The PDK used here is ASAP7 with modified .lib files: the timing, capacitance and power values were changed, while the .lef, .gds and wire RC files are unchanged. All results below are for the modified .lib, and differ from what the original PDK gives.

--- src/rtl/data_memory_responder.sv ---
// Memory-side responder for the address generation unit.
// Accepts one load/store request at a time, drives a synchronous SRAM with a
// fixed number of wait states and returns read data, a store acknowledge or
// an out-of-range error over a valid/ready response channel.
module data_memory_responder #(
  parameter int          ADDR_W      = 16,
  parameter int          DATA_W      = 16,
  parameter int          WAIT_STATES = 1,
  parameter int unsigned ADDR_LIMIT  = 32'h8000
) (
  input  logic              clk,
  input  logic              a_reset_l,
  input  logic              req_valid,
  output logic              req_ready,
  input  logic [ADDR_W-1:0] req_addr,
  input  logic              req_wr,
  input  logic [DATA_W-1:0] req_wdata,
  output logic              rsp_valid,
  input  logic              rsp_ready,
  output logic [DATA_W-1:0] rsp_rdata,
  output logic              rsp_err,
  output logic              mem_cs,
  output logic              mem_we,
  output logic [ADDR_W-1:0] mem_addr,
  output logic [DATA_W-1:0] mem_wdata,
  input  logic [DATA_W-1:0] mem_rdata
);

  typedef enum logic [1:0] {
    S_IDLE,
    S_ACCESS,
    S_WAIT,
    S_RESP
  } state_t;

  // One extra bit so a limit of 2^ADDR_W (nothing out of range) is representable.
  localparam logic [ADDR_W:0] LIMIT    = (ADDR_W+1)'(ADDR_LIMIT);
  localparam logic [2:0]      WAIT_LD  = 3'(WAIT_STATES);

  state_t     state;
  state_t     state_nxt;
  logic       wr_q;
  logic [2:0] wait_cnt;
  logic       in_range;

  assign in_range = ({1'b0, req_addr} < LIMIT);

  // State register; reset parks the FSM in IDLE, which also drops mem_cs/mem_we.
  always_ff @(posedge clk or negedge a_reset_l) begin
    if (!a_reset_l) begin
      state <= S_IDLE;
    end else begin
      state <= state_nxt;
    end
  end

  // Next-state and state-decoded handshake / SRAM strobes.
  always_comb begin
    state_nxt = state;
    req_ready = 1'b0;
    rsp_valid = 1'b0;
    mem_cs    = 1'b0;
    mem_we    = 1'b0;
    case (state)
      S_IDLE: begin
        req_ready = 1'b1;
        if (req_valid) begin
          state_nxt = in_range ? S_ACCESS : S_RESP;
        end
      end
      S_ACCESS: begin
        mem_cs    = 1'b1;
        mem_we    = wr_q;
        state_nxt = S_WAIT;
      end
      S_WAIT: begin
        if (wait_cnt == 3'd0) begin
          state_nxt = S_RESP;
        end
      end
      S_RESP: begin
        rsp_valid = 1'b1;
        if (rsp_ready) begin
          state_nxt = S_IDLE;
        end
      end
      default: state_nxt = S_IDLE;
    endcase
  end

  // Request capture, wait counting and response data registers.
  always_ff @(posedge clk or negedge a_reset_l) begin
    if (!a_reset_l) begin
      mem_addr  <= '0;
      mem_wdata <= '0;
      wr_q      <= 1'b0;
      wait_cnt  <= 3'd0;
      rsp_rdata <= '0;
      rsp_err   <= 1'b0;
    end else begin
      case (state)
        S_IDLE: begin
          if (req_valid) begin
            mem_addr  <= req_addr;
            mem_wdata <= req_wdata;
            wr_q      <= req_wr;
            // Rejected requests respond straight away; no SRAM access.
            if (!in_range) begin
              rsp_err   <= 1'b1;
              rsp_rdata <= '0;
            end
          end
        end
        S_ACCESS: begin
          wait_cnt <= WAIT_LD;
        end
        S_WAIT: begin
          if (wait_cnt == 3'd0) begin
            rsp_rdata <= wr_q ? '0 : mem_rdata;
            rsp_err   <= 1'b0;
          end else begin
            wait_cnt <= wait_cnt - 3'd1;
          end
        end
        default: begin
          // RESP holds the response registers until the next transaction.
        end
      endcase
    end
  end

endmodule

--- config.mk ---
export PLATFORM = asap7
export DESIGN_NAME = data_memory_responder
export DESIGN_NICKNAME = d
export VERILOG_FILES = /design/src/rtl/data_memory_responder.sv
export SDC_FILE = /design/constraint.sdc
export NUM_CORES = 1
export LEC_CHECK = 0
export ABC_AREA = 1
export BC_NLDM_LIB_FILES = /design/modified/asap7sc7p5t_AO_RVT_FF_nldm_211120.lib /design/modified/asap7sc7p5t_INVBUF_RVT_FF_nldm_220122.lib /design/modified/asap7sc7p5t_OA_RVT_FF_nldm_211120.lib /design/modified/asap7sc7p5t_SIMPLE_RVT_FF_nldm_211120.lib /design/modified/asap7sc7p5t_SEQ_RVT_FF_nldm_220123.lib
export BUFFER_PORTS_ARGS = -buffer_cell BUFx3_ASAP7_75t_R
export CAP_MARGIN = 20
export CORE_ASPECT_RATIO = 0.9
export CORE_MARGIN = 1.2
export CORE_UTILIZATION = 52
export CORNER = BC
export DETAILED_ROUTE_END_ITERATION = 10
export GPL_ROUTABILITY_DRIVEN = 0
export PLACE_DENSITY = 0.93
export REMOVE_ABC_BUFFERS = 1
export SETUP_SLACK_MARGIN = 20.0
export SLEW_MARGIN = 20
export SYNTH_ARGS = -nofsm -noshare
export SYNTH_HDL_FRONTEND = slang
export SYNTH_SLANG_ARGS = --single-unit
--- constraint.sdc ---
# times in ps, capacitances in fF
create_clock -name clk -period 240 [get_ports clk]
set_clock_uncertainty 10 [all_clocks]
set_input_delay 12 -clock clk [delete_from_list [all_inputs] [get_ports clk]]
set_output_delay 12 -clock clk [all_outputs]
set_load 3 [all_outputs]
--- asap7_excerpts/config.mk ---
# Excerpt of asap7/config.mk
# The design's config.mk overrides what is set with ?=.
export DONT_USE_CELLS          = *x1p*_ASAP7* *xp*_ASAP7*
export DONT_USE_CELLS          += SDF* ICG*
export MIN_ROUTING_LAYER       ?= M2
export MIN_CLK_ROUTING_LAYER   ?= M4
export MAX_ROUTING_LAYER       ?= M7
--- asap7_excerpts/tech.lef ---
# Excerpt of asap7/lef/asap7_tech_1x_201209.lef
LAYER M2
  TYPE ROUTING ;
  DIRECTION HORIZONTAL ;
  WIDTH 0.018 ;
  PITCH 0.045 0.036 ;
END M2
LAYER M3
  TYPE ROUTING ;
  DIRECTION VERTICAL ;
  PITCH 0.036 ;
  WIDTH 0.018 ;
END M3
LAYER M4
  TYPE ROUTING ;
  DIRECTION HORIZONTAL ;
  PITCH 0.048 ;
  WIDTH 0.024 ;
END M4
LAYER M5
  TYPE ROUTING ;
  DIRECTION VERTICAL ;
  PITCH 0.048 ;
  WIDTH 0.024 ;
END M5
LAYER M6
  TYPE ROUTING ;
  DIRECTION HORIZONTAL ;
  PITCH 0.064 ;
  WIDTH 0.032 ;
END M6
LAYER M7
  TYPE ROUTING ;
  DIRECTION VERTICAL ;
  PITCH 0.064 ;
  WIDTH 0.032 ;
  TYPE ROUTING ;
  DIRECTION VERTICAL ;
END M7
# Excerpt of asap7/lef/asap7sc7p5t_28_R_1x_220121a.lef
SITE asap7sc7p5t
  CLASS CORE ;
  SIZE 0.054 BY 0.270 ;
END asap7sc7p5t
--- asap7_excerpts/setRC.tcl ---
# Excerpt of asap7/setRC.tcl
# Resistance in kohm and capacitance in fF, per um of wire. Final timing uses extracted values instead.
set_layer_rc -layer M2 -resistance 4.62311E-02 -capacitance 1.84542E-01
set_layer_rc -layer M3 -resistance 3.63251E-02 -capacitance 1.53955E-01
set_layer_rc -layer M4 -resistance 2.03083E-02 -capacitance 1.89434E-01
set_layer_rc -layer M5 -resistance 1.93005E-02 -capacitance 1.71593E-01
set_layer_rc -layer M6 -resistance 1.18619E-02 -capacitance 1.76146E-01
set_layer_rc -layer M7 -resistance 1.25311E-02 -capacitance 1.47030E-01
set_wire_rc -signal -resistance 3.23151E-02 -capacitance 1.73323E-01
set_wire_rc -clock -resistance 5.13971E-02 -capacitance 1.44549E-01
--- asap7_excerpts/modified/cells.lib ---
/* modified .lib: these are not the original PDK's values */
/* An excerpt, not the whole library; the values are the modified ones that the flow read. It holds,
   for a selection of cell families, the type with the most instances after synthesis (run 1). It
   also covers part of the worst setup path after layout (run 1). Delay tables are given for some
   arcs of that path, cut to the rows and columns near its slews and loads. Where several tables fit
   an arc's edges, the slowest sets its delay; tables that set no delay on this path are left out.
   Further tables are examples, with their first few index points only. Units and nominal
   conditions, the same in each file, are given once. Other cells, attributes and tables are
   omitted. */
/* /design/modified/asap7sc7p5t_AO_RVT_FF_nldm_211120.lib (modified) */
library (asap7sc7p5t_AO_RVT_FF_nldm_211120) {
  delay_model : table_lookup;
  capacitive_load_unit (1,ff);
  leakage_power_unit : "1pW";
  time_unit : "1ps";
  voltage_unit : "1V";
  nom_voltage : 0.77;
  lu_table_template (delay_template_7x7_x1) {
    variable_1 : input_net_transition;
    variable_2 : total_output_net_capacitance;
  }
  cell (AO21x1_ASAP7_75t_R) {
    area : 0.08748;
    leakage_power () {
      value : 96.7778;
    }
    pin (Y) {
      direction : output;
      function : "(A1 * A2) + (B)";
      max_capacitance : 46.08;
      timing () {
        related_pin : "B";
        timing_sense : positive_unate;
        timing_type : combinational;
        when : "(!A1 * A2)";
        cell_rise (delay_template_7x7_x1) {
          index_1 ("10, 20, 40");
          index_2 ("0.72, 1.44");
          values ( \
            "11.5952, 13.6596", \
            "13.6742, 15.7814", \
            "16.459, 18.5754" \
          );
        }
      }
    }
    pin (A1) {
      direction : input;
      capacitance : 0.539407;
      rise_capacitance : 0.539407;
      fall_capacitance : 0.532089;
    }
    pin (A2) {
      direction : input;
      capacitance : 0.551731;
      rise_capacitance : 0.551731;
      fall_capacitance : 0.551581;
    }
    pin (B) {
      direction : input;
      capacitance : 0.551983;
      rise_capacitance : 0.545332;
      fall_capacitance : 0.551983;
    }
  }
}
/* /design/modified/asap7sc7p5t_INVBUF_RVT_FF_nldm_220122.lib (modified) */
library (asap7sc7p5t_INVBUF_RVT_FF_nldm_211120) {
  lu_table_template (delay_template_7x7_x1) {
    variable_1 : input_net_transition;
    variable_2 : total_output_net_capacitance;
  }
  cell (BUFx2_ASAP7_75t_R) {
    area : 0.0729;
    leakage_power () {
      value : 70.4527;
    }
    pin (Y) {
      direction : output;
      function : "A";
      max_capacitance : 92.16;
    }
    pin (A) {
      direction : input;
      capacitance : 0.611665;
      rise_capacitance : 0.611665;
      fall_capacitance : 0.611308;
    }
  }
  cell (BUFx6f_ASAP7_75t_R) {
    area : 0.1458;
    pin (Y) {
      direction : output;
      function : "A";
      max_capacitance : 184.32;
      timing () {
        related_pin : "A";
        timing_sense : positive_unate;
        timing_type : combinational;
        cell_fall (delay_template_7x7_x1) {
          index_1 ("5, 10, 20");
          index_2 ("23.04, 46.08, 92.16");
          values ( \
            "19.8508, 28.6335, 45.9505", \
            "21.4672, 30.249, 47.5664", \
            "24.3622, 33.1672, 50.4865" \
          );
        }
      }
    }
    pin (A) {
      direction : input;
      capacitance : 1.41315;
      rise_capacitance : 1.41315;
      fall_capacitance : 1.4094;
    }
  }
  cell (INVx1_ASAP7_75t_R) {
    area : 0.04374;
    leakage_power () {
      value : 42.4011;
    }
    pin (Y) {
      direction : output;
      function : "!A";
      max_capacitance : 46.08;
      timing () {
        related_pin : "A";
        timing_sense : negative_unate;
        timing_type : combinational;
        cell_rise (delay_template_7x7_x1) {
          index_1 ("5, 10, 20");
          index_2 ("0.72, 1.44, 2.88");
          values ( \
            "4.27289, 5.8976, 9.07904", \
            "5.48885, 7.2811, 10.4482", \
            "7.20966, 9.59032, 13.3417" \
          );
        }
      }
    }
    pin (A) {
      direction : input;
      capacitance : 0.779436;
      rise_capacitance : 0.779393;
      fall_capacitance : 0.779436;
    }
  }
}
/* /design/modified/asap7sc7p5t_OA_RVT_FF_nldm_211120.lib (modified) */
library (asap7sc7p5t_OA_RVT_FF_nldm_211120) {
  lu_table_template (delay_template_7x7_x1) {
    variable_1 : input_net_transition;
    variable_2 : total_output_net_capacitance;
  }
  power_lut_template (power_template_7x7_x1) {
    variable_1 : input_transition_time;
    variable_2 : total_output_net_capacitance;
  }
  cell (OAI21x1_ASAP7_75t_R) {
    area : 0.11664;
    leakage_power () {
      value : 72.3439;
    }
    pin (Y) {
      direction : output;
      function : "(!A1 * !A2) + (!B)";
      max_capacitance : 46.08;
      timing () {
        related_pin : "A1";
        timing_sense : negative_unate;
        timing_type : combinational;
        cell_rise (delay_template_7x7_x1) {
          index_1 ("5, 10");
          index_2 ("0.72, 1.44");
          values ( \
            "5.18439, 6.48723", \
            "6.20807, 7.49047" \
          );
        }
      }
      internal_power () {
        related_pin : "B";
        when : "(!A1 * A2)";
        rise_power (power_template_7x7_x1) {
          index_1 ("5, 10, 20");
          index_2 ("0.72, 1.44, 2.88");
          values ( \
            "0.430398, 0.43872, 0.450295", \
            "0.420427, 0.425449, 0.43606", \
            "0.420546, 0.424357, 0.428328" \
          );
        }
      }
    }
    pin (A1) {
      direction : input;
      capacitance : 1.54901;
      rise_capacitance : 1.54901;
      fall_capacitance : 1.53115;
    }
    pin (A2) {
      direction : input;
      capacitance : 1.34865;
      rise_capacitance : 1.34701;
      fall_capacitance : 1.34865;
    }
    pin (B) {
      direction : input;
      capacitance : 1.72361;
      rise_capacitance : 1.72284;
      fall_capacitance : 1.72361;
    }
  }
}
/* /design/modified/asap7sc7p5t_SIMPLE_RVT_FF_nldm_211120.lib (modified) */
library (asap7sc7p5t_SIMPLE_RVT_FF_nldm_250407) {
  lu_table_template (delay_template_7x7) {
    variable_1 : input_net_transition;
    variable_2 : total_output_net_capacitance;
  }
  power_lut_template (power_template_7x7) {
    variable_1 : input_transition_time;
    variable_2 : total_output_net_capacitance;
  }
  cell (AND3x1_ASAP7_75t_R) {
    area : 0.08748;
    cell_leakage_power : 87.0511;
    leakage_power () {
      value : 87.0511;
    }
    pin (Y) {
      direction : output;
      function : "(A * B * C)";
      max_capacitance : 46.08;
      timing () {
        related_pin : "A";
        timing_sense : positive_unate;
        timing_type : combinational;
        cell_rise (delay_template_7x7) {
          index_1 ("5, 10, 20");
          index_2 ("0.72, 1.44, 2.88");
          values ( \
            "19.562, 22.7413, 28.1702", \
            "21.1215, 24.2831, 29.7036", \
            "24.2129, 27.3911, 32.8286" \
          );
        }
      }
    }
    pin (A) {
      direction : input;
      capacitance : 0.581457;
      rise_capacitance : 0.580656;
      fall_capacitance : 0.581457;
    }
    pin (B) {
      direction : input;
      capacitance : 0.545078;
      rise_capacitance : 0.545078;
      fall_capacitance : 0.535136;
    }
    pin (C) {
      direction : input;
      capacitance : 0.574421;
      rise_capacitance : 0.574421;
      fall_capacitance : 0.563795;
    }
  }
  cell (NAND2x1_ASAP7_75t_R) {
    area : 0.08748;
    pin (Y) {
      direction : output;
      function : "(!A) + (!B)";
      max_capacitance : 46.08;
      timing () {
        related_pin : "B";
        timing_sense : negative_unate;
        timing_type : combinational;
        cell_rise (delay_template_7x7) {
          index_1 ("10, 20");
          index_2 ("2.88, 5.76");
          values ( \
            "10.5566, 16.4384", \
            "13.1212, 19.014" \
          );
        }
      }
    }
    pin (A) {
      direction : input;
      capacitance : 1.14372;
      rise_capacitance : 1.14372;
      fall_capacitance : 1.10803;
    }
    pin (B) {
      direction : input;
      capacitance : 1.14538;
      rise_capacitance : 1.14368;
      fall_capacitance : 1.14538;
    }
  }
  cell (NAND3x1_ASAP7_75t_R) {
    area : 0.16038;
    cell_leakage_power : 163.744;
    leakage_power () {
      value : 163.744;
    }
    pin (Y) {
      direction : output;
      function : "(!A) + (!B) + (!C)";
      max_capacitance : 46.08;
    }
    pin (A) {
      direction : input;
      capacitance : 1.50592;
      rise_capacitance : 1.50125;
      fall_capacitance : 1.50592;
    }
    pin (B) {
      direction : input;
      capacitance : 1.46488;
      rise_capacitance : 1.46488;
      fall_capacitance : 1.4173;
    }
    pin (C) {
      direction : input;
      capacitance : 1.41341;
      rise_capacitance : 1.41341;
      fall_capacitance : 1.36073;
    }
  }
  cell (NOR2x1_ASAP7_75t_R) {
    area : 0.08748;
    cell_leakage_power : 33.4872;
    leakage_power () {
      value : 33.4872;
    }
    pin (Y) {
      direction : output;
      function : "(!A * !B)";
      max_capacitance : 46.08;
      timing () {
        related_pin : "B";
        timing_sense : negative_unate;
        timing_type : combinational;
        cell_rise (delay_template_7x7) {
          index_1 ("40, 80");
          index_2 ("0.72, 1.44");
          values ( \
            "10.7982, 14.1995", \
            "13.7164, 18.1695" \
          );
        }
      }
      internal_power () {
        related_pin : "B";
        rise_power (power_template_7x7) {
          index_1 ("5, 10, 20");
          index_2 ("0.72, 1.44");
          values ( \
            "0.670194, 0.685682", \
            "0.652973, 0.665818", \
            "0.649931, 0.656448" \
          );
        }
      }
    }
    pin (A) {
      direction : input;
      capacitance : 1.10033;
      rise_capacitance : 1.06328;
      fall_capacitance : 1.10033;
    }
    pin (B) {
      direction : input;
      capacitance : 1.11523;
      rise_capacitance : 1.11523;
      fall_capacitance : 1.11325;
    }
  }
  cell (TIEHIx1_ASAP7_75t_R) {
    area : 0.04374;
    cell_leakage_power : 1.20214;
    leakage_power () {
      value : 1.20214;
    }
    pin (H) {
      direction : output;
      function : "1";
    }
  }
  cell (XOR2x2_ASAP7_75t_R) {
    area : 0.16038;
    cell_leakage_power : 129.33;
    leakage_power () {
      value : 129.33;
    }
    pin (Y) {
      direction : output;
      function : "(A * !B) + (!A * B)";
      max_capacitance : 92.16;
      timing () {
        related_pin : "A";
        timing_sense : non_unate;
        timing_type : combinational;
        cell_rise (delay_template_7x7) {
          index_1 ("5, 10, 20");
          index_2 ("1.44, 2.88, 5.76");
          values ( \
            "23.0015, 25.5757, 29.9579", \
            "24.4626, 27.0409, 31.4222", \
            "27.0036, 29.5841, 33.9682" \
          );
        }
      }
    }
    pin (A) {
      direction : input;
      capacitance : 0.876327;
      rise_capacitance : 0.808473;
      fall_capacitance : 0.876327;
    }
    pin (B) {
      direction : input;
      capacitance : 0.951931;
      rise_capacitance : 0.951931;
      fall_capacitance : 0.946176;
    }
  }
}
/* /design/modified/asap7sc7p5t_SEQ_RVT_FF_nldm_220123.lib (modified) */
library (asap7sc7p5t_SEQ_RVT_FF_nldm_220123) {
  lu_table_template (delay_template_7x7) {
    variable_1 : input_net_transition;
    variable_2 : total_output_net_capacitance;
  }
  power_lut_template (passive_power_template_7x1) {
    variable_1 : input_transition_time;
  }
  cell (DFFASRHQNx1_ASAP7_75t_R) {
    area : 0.37908;
    leakage_power () {
      value : 255.499;
    }
    pin (QN) {
      direction : output;
      function : "IQN";
      max_capacitance : 46.08;
      timing () {
        related_pin : "CLK";
        timing_sense : non_unate;
        timing_type : rising_edge;
        cell_fall (delay_template_7x7) {
          index_1 ("20, 40");
          index_2 ("2.88, 5.76, 11.52");
          values ( \
            "57.742, 68.6249, 86.1766", \
            "62.4175, 73.3092, 90.8717" \
          );
        }
      }
    }
    pin (CLK) {
      direction : input;
      capacitance : 0.422648;
      rise_capacitance : 0.422648;
      fall_capacitance : 0.422485;
      internal_power () {
        when : "(!D * !RESETN * !SETN * !QN)";
        rise_power (passive_power_template_7x1) {
          index_1 ("5, 10");
          values ( \
            "0.331155, 0.326363" \
          );
        }
      }
    }
    pin (D) {
      direction : input;
      capacitance : 0.52368;
      rise_capacitance : 0.52368;
      fall_capacitance : 0.521229;
    }
    pin (RESETN) {
      direction : input;
      capacitance : 0.674444;
      rise_capacitance : 0.674444;
      fall_capacitance : 0.672255;
    }
    pin (SETN) {
      direction : input;
      capacitance : 0.978146;
      rise_capacitance : 0.976172;
      fall_capacitance : 0.978146;
    }
    ff (IQN,IQNN) {
      clear : "!SETN";
      clocked_on : "CLK";
      next_state : "!D";
      preset : "!RESETN";
    }
  }
}
(results with the modified .lib)
The excerpt's cells in the synthesized netlist (run 1)
cells by type
  library cell                   number  total area (sq um)
  INVx1                          56      2.449
  DFFASRHQNx1                    55      20.849
  NOR2x1                         38      3.324
  OAI21x1                        36      4.199
  AO21x1                         33      2.887
  NAND3x1                        17      2.726
  NAND2x1                        7       0.612
  BUFx2                          5       0.364
  BUFx6f                         2       0.292
  XOR2x2                         1       0.160
  AND3x1                         1       0.087
  TIEHIx1                        1       0.044
  types not in the excerpt (12)  18      3.368
  total                          270     41.363

Cell delays on the worst setup path of the routed design (run 1)
Loads are pin plus wire capacitance. Wire resistance can move a delay away from a plain table lookup.

start of the path
  kind = register to register
  clock arrival at the launching flip-flop = 38.5 ps

arcs
  library cell  arc        transitions   input wire delay (ps)  slew at the input (ps)  load capacitance (fF)  cell delay (ps)  output arrival (ps)
  DFFASRHQNx1   CLK -> QN  rise -> fall  0.0                    28.4                    4.04                   63.9             102.4
  BUFx3         A -> Y     fall -> fall  0.3                    38.3                    4.82                   23.2             125.9
  NAND2x1       B -> Y     fall -> rise  0.6                    12.5                    3.50                   12.2             138.7
  NOR2x2        B -> Y     rise -> fall  0.5                    20.4                    2.34                   9.9              149.2
  BUFx6f        A -> Y     fall -> fall  0.2                    12.4                    48.06                  22.0             171.3
  NOR2x1        B -> Y     fall -> rise  17.7                   70.4                    0.91                   14.1             203.1
  AO21x1        B -> Y     rise -> rise  0.1                    18.6                    1.05                   14.3             217.5
  BUFx2         A -> Y     rise -> rise  0.2                    10.7                    0.68                   12.7             230.3

at the end point
  arrival = 230.4 ps
  data required time = 256.2 ps
  path slack = 25.8 ps

(results with the modified .lib)
==> results of run 1 <==
-- through the flow --
stage,hold slack (ps),setup slack [ps]
floorplan,-17.10,-33.24
global route,0.8843,25.31
CTS,-30.25,37.86
global placement,13.40,50.29
finish,-2.501,25.84
detailed placement,13.65,47.99
-- metal layers --
metal	global-route usage	up-vias	wire length [um]
M7	0	-	0
M6	0	0	0
M5	0.02361	0	39
M4	0.02959	46	115
M3	0.1871	259	559
M2	0.2105	1912	356
M1	-	1399	-
-- logic make-up after synthesis --
kind of cell	Yosys count
other	1
flip-flops	55
buffers and inverters	74
AND/OR/NAND/NOR	65
XOR/XNOR	1
AO/OA/AOI/OAI	74
-- worst paths after layout --
path / start / to
min in group clk: rsp_ready / state[0]
worst min-delay path: a_reset_l / mem_addr[14]
worst max-delay path: state[0] / mem_addr[8]
worst min register to register: rsp_rdata[15] / rsp_rdata[15]
worst max register to register: state[0] / mem_addr[8]
max in group asynchronous: a_reset_l / mem_addr[15]
-- sequential cells by signal, summed over array words and instances, names as in the netlist --
signal     cells
rsp_rdata     16
mem_wdata     16
mem_addr      16
rsp_err        1
state          2
wait_cnt       3
wr_q           1
-- critical path, stage by stage (launching register included) --
cell and delay, ps:
DFFASRHQNx1 64, BUFx3 23, NAND2x1 12, NOR2x2 10, BUFx6f 22, NOR2x1 14, AO21x1 14, BUFx2 13
-- cell type report --
class                   instances  share of cell area
clock buffers                   6            0.007449
clock inverters                 2            0.001580
inverters                      59             0.04176
multi-input cells             140              0.2334
flip-flops and latches         55              0.3228
well taps                      60             0.02709
tie cells                      55             0.03725
repair buffers                267              0.3287
-- cell usage in the layout (no fill, tap or decap), drive strengths merged, types with 2 or more instances in the layout --
| cell | synthesis | routed |
|---|---|---|
| OA21 | 2 | 2 |
| DFFASRHQN | 55 | 55 |
| NAND2 | 7 | 7 |
| AO21 | 33 | 33 |
| BUF | 15 | 273 |
| NAND3 | 18 | 18 |
| TIEHI | 1 | 55 |
| OAI21 | 36 | 36 |
| INV | 59 | 61 |
| NOR2 | 39 | 39 |
-- repair_timing --
item / 4_1_cts / 5_1_grt
endpoints found under the hold margin: 106 / 18
hold buffers: 101 / 53
resized for setup: 0 / 0
-- power breakdown --
part           leakage [nW]  switching [mW]  total, mW  internal [mW]
registers              8.22           0.137      0.702          0.565
logic                  23.6           0.820       1.47          0.646
clock network         0.310          0.0943      0.132         0.0378
==> metrics.sh, run 1 <==
RUN_STATUS='complete, but fails checks'
FAILED_CHECKS='negative hold slack'
DESIGN.CORE.AREA_UM2=75.67
YOSYSMOSTFREQUENTCELL='INVx1'
SYNTH_TOP_CELLS_BY_AREA='DFFASRHQNx1 (50%), OAI21x1 (10%), NOR2x1 (8.0%)'
START_UTIL=0.5466
MAX-VDD-IR-DROP_V=0.009473
CHIPHEIGHT_UM=10.86
ASYNCSETRESETFLOPFRACSYNTH=1.000
CTSHTREEMAXLEVEL=2
PLACEMENT_ROWS=30
GRT_PASS1_WL_UM=1569
CTS_MAX_PATH_BUFFERS=2
SYNTHXORXNORAREAFRAC=0.003877
SYNTH_COMMONEST_CELLS='INVx1 (56), DFFASRHQNx1 (55), NOR2x1 (38), OAI21x1 (36), AO21x1 (33)'
ANTENNA_VIOLATING_NETS_REMAINING=0
FINAL_CRITICAL_PATH_SHARE_OF_THE_CLOCK_PERIOD=0.8923
POWERDENSITY_mW_PER_MM2=35630
ROUTE.DETAILED.VIAS_PER_INST=5.615
CTS.REPAIR_TIMING.SETUP_BUFFER_COUNT=0
CTS-BUFFERS-INSERTED=5
DIODE_COUNT=0
DP_HPWL_UM=659.4
MULTI_INPUT_COMBINATIONAL_CELL_AREA_UM2=15.08
TIMING.CRITICAL_PATH.FANOUT_MAX=50
WORST-SLEW-PIN-TRANSITION_PS=161.0
SYNTH_SIMPLE_GATE_AREA_SHARE=0.1738
FINALPOWER_mW=2.301
GRT_MAX_DEGREE=56
YS_SEQ_AREA_FRAC=0.5041
DIE-AREA_UM2=128.2
MAX_CLOCK_FREQ_MHz=4669
REG2REG_SLACK_PS=26
DP.CELLS=482
WL_UM=1070
POST_SYNTH_INST_COUNT=270
NFILLCELLS=288
REQUIRED_PS=256
AREA_DELTA_SYNTH_FINAL_PCT=56.15
SYNTH.TOP_CELL.AREA_SHARE=0.5041
PATH_CLK_SLEW_PS=29
SYNTH_TOP_AREA_CELL='DFFASRHQNx1'
ARRIVAL_PS=230
SYNTH.AVG_CELL_AREA_UM2=0.1532
FINAL_HOLD_SLACK_PS=-2.501
MAX-CAP-VIOLATIONS=0
POST_SYNTH_NUM_CELL_TYPES=24
TNS_PS=0
CTS-ROOT-BUF='BUFx2'
FINAL_LAYOUT_SIZE_SUFFIX_GT1_FRAC=0.4863
POST_LAYOUT_NET_COUNT=636
DESIGN_AREA_UM2=64.59
DRTITER0DRC=128
CRITPATHKIND='register to register'
GRT.OVERFLOW.TOTAL=0
CLK_LATENCY_PS=39
SHARE_OF_SYNTHESIZED_CELL_AREA_IN_FULL_ADDER_HALF_ADDER_AND_MAJORITY_CELLS=0
SEQ_AREA_UM2=20.85
FIRST_GLOBAL_VIAS=3261
CORE_UTIL_FINAL=0.8536
SYNTHESIS.YOSYS.WARNINGS=1
TIMING.HOLD.WORST.CLASS='primary input to asynchronous set/reset pin'
SLEW_VIOLATIONS=0
SLEW_HEADROOM=0.4968
CTS.SINKS=55
SYNTH-COMPOUND-AREA-SHARE=0.1854
YS_FF_LATCH=55
FINAL.MIN_CLOCK_PERIOD_PS=214.2
WORSTSETUPSTARTPOINTTYPE='register'
ROUTED_WIRE_LENGTH_PER_INSTANCE_UM=1.661
SYN-CELL-AREA_UM2=41.36
DIE_WIDTH_UM=11.80
COMBINATIONAL_FAMILY_WITH_THE_MOST_AREA_AFTER_SYNTHESIS='compound AO/OA/AOI/OAI gates'
SYNTH_TOP_FLOP_CELL='DFFASRHQNx1'
GRTUSAGETOTAL=0.09246
TRITONCTS='done'
STATIC-LEAKAGE-POWER_nW=32.11
DETAIL_ROUTE.FIRST_PASS.ITERATIONS=3
SETUP_VIOL=0
NUM_VIAS=3616
HOLD_VIOLATIONS=2
RR_WORST_DEPTH=7
FIN_CELLS=644
RSZ0062_AT_GRT='false'
TIMING.CRITICAL_PATH.TO_TYPE='register'
NUMPORTBUFFERS=105
DETAILED_ROUTE_DRC_ERROR_COUNT=0
IO-PIN-COUNT=106
PLACED_CELL_AREA_UM2=52.78
Note: power is estimated with default switching activity, not from simulation.
==> inputs of run 2 (changes only) <==
--- a/config.mk
+++ b/config.mk
@@ -11,11 +11,11 @@
 export CAP_MARGIN = 20
 export CORE_ASPECT_RATIO = 0.9
 export CORE_MARGIN = 1.2
-export CORE_UTILIZATION = 52
+export CORE_UTILIZATION = 47
 export CORNER = BC
 export DETAILED_ROUTE_END_ITERATION = 10
 export GPL_ROUTABILITY_DRIVEN = 0
-export PLACE_DENSITY = 0.93
+export PLACE_DENSITY = 0.89
 export REMOVE_ABC_BUFFERS = 1
 export SETUP_SLACK_MARGIN = 20.0
 export SLEW_MARGIN = 20
==> constraint.sdc (replaced) <==
# times in ps, capacitances in fF
create_clock -name clk -period 175 [get_ports clk]
set_clock_uncertainty 10 [all_clocks]
set_input_delay 8.75 -clock clk [delete_from_list [all_inputs] [get_ports clk]]
set_output_delay 8.75 -clock clk [all_outputs]
set_load 3 [all_outputs]
(results with the modified .lib)
==> run 2 against run 1 <==
Against the previous run:
- the run ends with negative setup slack unresolved
- sequential cell count unchanged
- register-to-register slack worse by 30 ps
- sequential power up 33%
- combinational power up 44%
- die area up 8.3%
- routed wire length up 24%
- non-clock buffer count up 59
- sequential share of layout area down 2.8 points
- cell count up 9.8%
- via count up 13%
- core utilization down 2.0 points
- critical endpoint is now mem_addr[12]
==> metrics.sh, run 2 (same netlist as run 1, synthesis figures left out) <==
TIMING.CRITICAL_PATH.FANOUT_MAX=24
HIGHEST-SIGNAL-LAYER='M5'
CTS-BUFFERS-INSERTED=5
TIMING.HOLD.WORST.CLASS='primary input to register'
CRITPATHKIND='register to register'
DETAIL_ROUTE.FIRST_PASS.ITERATIONS=4
HOLD_PATH_SINK='rsp_rdata[11]'
REG2REG_SLACK_PS=-4
SLEW_VIOLATIONS=0
REQUIRED_PS=190
DRTITER0DRC=131
PATH_CELLS='BUFx3 -> NAND2x1 -> NOR2x2 -> BUFx24 -> NOR2x1 -> AO21x1'
CLK_LATENCY_PS=39
DR_WL_M4_UM=163
FINAL.MIN_CLOCK_PERIOD_PS=179.4
MIN-DELAY-START='mem_rdata[11]'
TRITONCTS='done'
DIE-AREA_UM2=138.8
NUM_VIAS=4087
ROUTED_WIRE_LENGTH_PER_INSTANCE_UM=1.884
WORSTSETUPSTARTPOINTTYPE='register'
WL_UM=1332
POWERDENSITY_mW_PER_MM2=46200
NUMPORTBUFFERS=105
FINAL_CRITICAL_PATH_SHARE_OF_THE_CLOCK_PERIOD=1.025
WORST_HOLD_PATH.NUM_CELLS=6
FINAL_LAYOUT_SIZE_SUFFIX_GT1_FRAC=0.5381
CTS.SINKS=55
GRT_MAX_DEGREE=56
MAX-CAP-VIOLATIONS=0
FINAL.SETUP.WORST_SLACK_PS=-4.374
FIRST_GLOBAL_VIAS=3616
DIE_WIDTH_UM=12.29
PLACEMENT_ROWS=32
WIRELENGTH_M2_UM=389
DESIGN.CORE.AREA_UM2=84.91
R2R-START='state[0]'
ARRIVAL_PS=194
DETAILED_ROUTE_DRC_ERROR_COUNT=0
DP_HPWL_UM=660.4
RR_WORST_DEPTH=6
WORST_R2R_ENDPOINT='mem_addr[12]'
MOSTFREQUENTLAYOUTCELL='BUFx2'
DR_WL_M3_UM=735
ANTENNA_VIOLATING_NETS_REMAINING=0
PATH_CLK_SLEW_PS=32
CTS-ROOT-BUF='BUFx2'
GRTUSAGETOTAL=0.09673
STATIC-LEAKAGE-POWER_nW=36.00
CP.BUFFERS_INVERTERS=2
HOLD_VIOLATIONS=0
WORST-SLEW-PIN-TRANSITION_PS=147.6
CTS_MAX_PATH_BUFFERS=2
DIODE_COUNT=0
CTSHTREEMAXLEVEL=2
MOST-COMMON-LAYOUT-CELLS='BUFx2 (200), BUFx3 (118), INVx1 (56), DFFASRHQNx1 (55), TIEHIx1 (55)'
GRT.OVERFLOW.TOTAL=0
POST_LAYOUT_NET_COUNT=695
GRT_PASS1_WL_UM=1744
RUN_STATUS='complete, but fails checks'
DESIGN_AREA_UM2=70.82
FAILED_CHECKS='negative setup slack'
MAX-VDD-IR-DROP_V=0.01424
AREA_DELTA_SYNTH_FINAL_PCT=71.20
RSZ0062_AT_GRT='true'
WORST_PATH_DOMINANT_CELL_FAMILY='flip-flops'
CP_SLOWEST_STAGE_DELAY_PS=55
LAYOUT_TOP_REGISTERS='mem_addr: 16 flops, mem_wdata: 16 flops, rsp_rdata: 16 flops'
START_UTIL=0.4871
CHIPHEIGHT_UM=11.30
TIMING.CRITICAL_PATH.TO_TYPE='register'
POST-PLACE-WS_PS=-1.421
CRITICAL-PATH-SLOWEST-CELL='DFFASRHQNx1'
IO-PIN-COUNT=106
MAX_CLOCK_FREQ_MHz=5575
ROUTE.DETAILED.VIAS_PER_INST=5.781
PLACED_CELL_AREA_UM2=53.65
SLEW_HEADROOM=0.5386
SETUP_VIOL=25
-- run 2: final cells by class --
class | count | area [um^2]
clock inverters | 2 | 0.1166
repair buffers | 326 | 26.99
flip-flops and latches | 55 | 20.85
inverters | 59 | 2.712
clock buffers | 6 | 0.6853
tie cells | 55 | 2.406
well taps | 64 | 1.866
fillers | 292 | 14.10
multi-input cells | 140 | 15.19
-- run 2: timing repair --
item	CTS	global route
hold endpoints to repair	107	51
setup buffers	12	1
gates cloned	1	0
setup endpoints to repair	57	58
resized for setup	11	4
hold buffers	103	92
pin swaps	20	4
-- run 2: worst max-delay path by stage --
stage / from / to / slack [ps] / depth (start not counted)
CTS: state[0] / rsp_rdata[6] / 5 / 7
detailed placement: state[0] / rsp_err / -1 / 4
global route: state[0] / mem_addr[12] / -6 / 6
floorplan: state[0] / mem_addr[0] / -98 / 3
finish: state[0] / mem_addr[12] / -4 / 6
global placement: state[0] / rsp_err / -0.5 / 4
-- run 2: report_power, final --
group | leakage (nW) | internal, mW | switching [mW]
Clock | 0.525 | 0.0877 | 0.138
Combinational | 27.2 | 0.929 | 1.18
Sequential | 8.22 | 0.775 | 0.159
-- run 2: layer usage --
metal,GRT usage,vias to the layer above
M1,-,1517
M2,0.2042,2173
M3,0.2139,347
M4,0.03002,50
M5,0.01943,0
M6,0,0
M7,0,-
-- run 2: per-stage QoR --
stage	total power, mW	setup TNS [ps]	util	hold WS [ps]	instances
global placement	2.707	-0.4706	0.6319	10.22	490
finish	3.272	-34.18	0.8340	0.8013	707
floorplan	2.184	-3984	-	-20.35	309
CTS	3.149	0	0.7512	-17.87	614
detailed placement	2.734	-6.832	0.6319	10.39	490
global route	3.367	-115.3	0.8340	-0.1872	707
-- run 2: worst register-to-register path: cells and delay by family (launching register included) --
family,cells,stage delay [ps]
compound gates,1,13
buf+inv,2,44
flops,1,55
simple gates,3,43
==> inputs of run 3 (changes only) <==
--- a/config.mk
+++ b/config.mk
@@ -17,7 +17,7 @@
 export GPL_ROUTABILITY_DRIVEN = 0
 export PLACE_DENSITY = 0.89
 export REMOVE_ABC_BUFFERS = 1
-export SETUP_SLACK_MARGIN = 20.0
+export SETUP_SLACK_MARGIN = 15.0
 export SLEW_MARGIN = 20
 export SYNTH_ARGS = -nofsm -noshare
 export SYNTH_HDL_FRONTEND = slang
(results with the modified .lib)
==> run 3 against run 2 <==
Against the previous run:
- the run still ends with negative setup slack unresolved
- first-iteration DRC count increased by 9.9%
- count of clock-buffer cells in the layout unchanged
- sequential cell count unchanged
- power about the same
- global-route usage about the same
- core utilization unchanged
- combinational power about the same
- fmax increased by 0.10%
- sequential power about the same
- design area unchanged
- routed wire length about the same
- largest cell class unchanged
==> metrics.sh, run 3 (same netlist as run 1, synthesis figures left out) <==
RUN_STATUS='complete, but fails checks'
FAILED_CHECKS='negative setup slack'
CLK_LATENCY_PS=39
CTS-BUFFERS-INSERTED=5
FINAL_HOLD_SLACK_PS=0.6921
IO-PIN-COUNT=106
PLACEMENT_ROWS=32
ROUTED_WIRE_LENGTH_PER_INSTANCE_UM=1.883
DIODE_COUNT=0
CTS_MAX_PATH_BUFFERS=2
ANTENNA_VIOLATING_NETS_REMAINING=0
CRITPATHKIND='register to register'
START_UTIL=0.4871
DP.CELLS=490
POST-PLACE-WS_PS=-1.421
GR-MAX-USAGE-LAYER='M3'
GRT_MAX_DEGREE=56
CTS-ROOT-BUF='BUFx2'
TNS_PS=-22.21
TIMING.CRITICAL_PATH.DEPTH=6
GRTUSAGETOTAL=0.09668
FINALPOWER_mW=3.271
HOLD_VIOLATIONS=0
CHIPHEIGHT_UM=11.30
CP.BUFFERS_INVERTERS=2
CRITICAL-PATH-SLOWEST-CELL='DFFASRHQNx1'
DESIGN_AREA_UM2=70.82
GRTUSAGEM2=0.2039
CP_SLOWEST_STAGE_DELAY_PS=55
FINAL.MIN_CLOCK_PERIOD_PS=179.2
CTSHTREEMAXLEVEL=2
CRITICAL_PATH.STARTPOINT='state[0]'
R2R-START='state[0]'
FINAL_CRITICAL_PATH_SHARE_OF_THE_CLOCK_PERIOD=1.024
CTS.SINKS=55
DETAIL_ROUTE.FIRST_PASS.ITERATIONS=4
MAX_CLOCK_FREQ_MHz=5581
SLEW_VIOLATIONS=0
USE_M3=0.2139
SETUP_VIOL=17
PATH_CELLS='BUFx3 -> NAND2x1 -> NOR2x2 -> BUFx24 -> NOR2x1 -> AO21x1'
FINAL.SETUP.WORST_SLACK_PS=-4.186
MOSTFREQUENTLAYOUTCELL='BUFx2'
WL_UM=1331
GLOBAL_ROUTE_M4_USAGE=0.03002
MAX-CAP-VIOLATIONS=0
MOST-COMMON-LAYOUT-CELLS='BUFx2 (200), BUFx3 (118), INVx1 (56), DFFASRHQNx1 (55), TIEHIx1 (55)'
PATH_CLK_SLEW_PS=32
FIN_CELLS=707
DIE_WIDTH_UM=12.29
DP_HPWL_UM=660.4
WORST_PATH_DOMINANT_CELL_FAMILY='flip-flops'
DETAILED_ROUTE_DRC_ERROR_COUNT=0
POWERDENSITY_mW_PER_MM2=46190
MAX-VDD-IR-DROP_V=0.01424
AREA_DELTA_SYNTH_FINAL_PCT=71.20
FINAL_LAYOUT_SIZE_SUFFIX_GT1_FRAC=0.5381
WORSTSETUPSTARTPOINTTYPE='register'
NUM_VIAS=4081
TRITONCTS='done'
NUMPORTBUFFERS=105
GRT.OVERFLOW.TOTAL=0
TIMING.CRITICAL_PATH.TO_TYPE='register'
ROUTE.DETAILED.VIAS_PER_INST=5.772
DIE-AREA_UM2=138.8
RR_WORST_DEPTH=6
TIMING.CRITICAL_PATH.FANOUT_MAX=24
TIMING.HOLD.WORST.CLASS='primary input to register'
REG2REG_SLACK_PS=-4
DESIGN.CORE.AREA_UM2=84.91
WORST_R2R_ENDPOINT='mem_addr[12]'
PLACED_CELL_AREA_UM2=53.65
LAYOUT_TOP_REGISTERS='mem_addr: 16 flops, mem_wdata: 16 flops, rsp_rdata: 16 flops'
WORST-SLEW-PIN-TRANSITION_PS=148.9
RSZ0062_AT_GRT='true'
FIRST_GLOBAL_VIAS=3617
ARRIVAL_PS=194
POST_LAYOUT_NET_COUNT=695
REQUIRED_PS=190
SLEW_HEADROOM=0.5347
DRTITER0DRC=144
CRITPATHCAPTURE='mem_addr[12]'
STATIC-LEAKAGE-POWER_nW=36.00
GRT_PASS1_WL_UM=1743
CORE_UTIL_FINAL=0.8340
run 3: cell counts in the layout (fill, tap and decap cells not counted):
No cell type changed its count.
run 3: worst min path at each step:
stage | cells after the start | slack, ps | start | endpoint
floorplan | 0 | -20 | a_reset_l | mem_addr[0]
global placement | 2 | 10 | req_addr[7] | mem_addr[7]
detailed placement | 2 | 10 | req_wdata[8] | mem_wdata[8]
CTS | 4 | -18 | req_valid | state[1]
global route | 6 | -0.2 | mem_rdata[11] | rsp_rdata[11]
finish | 6 | 0.7 | mem_rdata[11] | rsp_rdata[11]
run 3: metal layers:
layer / routed length [um] / part of all wire
M5: 43 / 0.032
M2: 389 / 0.29
M3: 736 / 0.55
M6: 0 / 0
M4: 162 / 0.12
M7: 0 / 0
run 3: final cells by class:
cell class,count,area (um^2)
timing repair buffer,326,26.99
sequential,55,20.85
multi-input combinational,140,15.19
fill,292,14.10
inverter,59,2.712
tie,55,2.406
tap,64,1.866
clock buffer,6,0.6853
clock inverter,2,0.1166
run 3: power breakdown:
part | total (mW) | internal, mW | switching, mW
sequential | 0.934 | 0.775 | 0.159
clock | 0.226 | 0.0877 | 0.139
combinational | 2.11 | 0.929 | 1.18
total | 3.27 | 1.79 | 1.48
run 3: worst register-to-register path, delay by kind of cell, from the launching register on:
kind | cells | stage delay (ps)
AO/OA/AOI/OAI | 1 | 13
buffers and inverters | 2 | 43
flip-flops | 1 | 55
AND/OR/NAND/NOR | 3 | 43
run 3: repair_timing:
item	CTS	global route
pin swaps	20	6
gates cloned	1	0
endpoints found under the setup margin	57	57
resized for setup	11	4
hold endpoints to repair	107	51
hold buffers	103	92
setup buffers	12	1
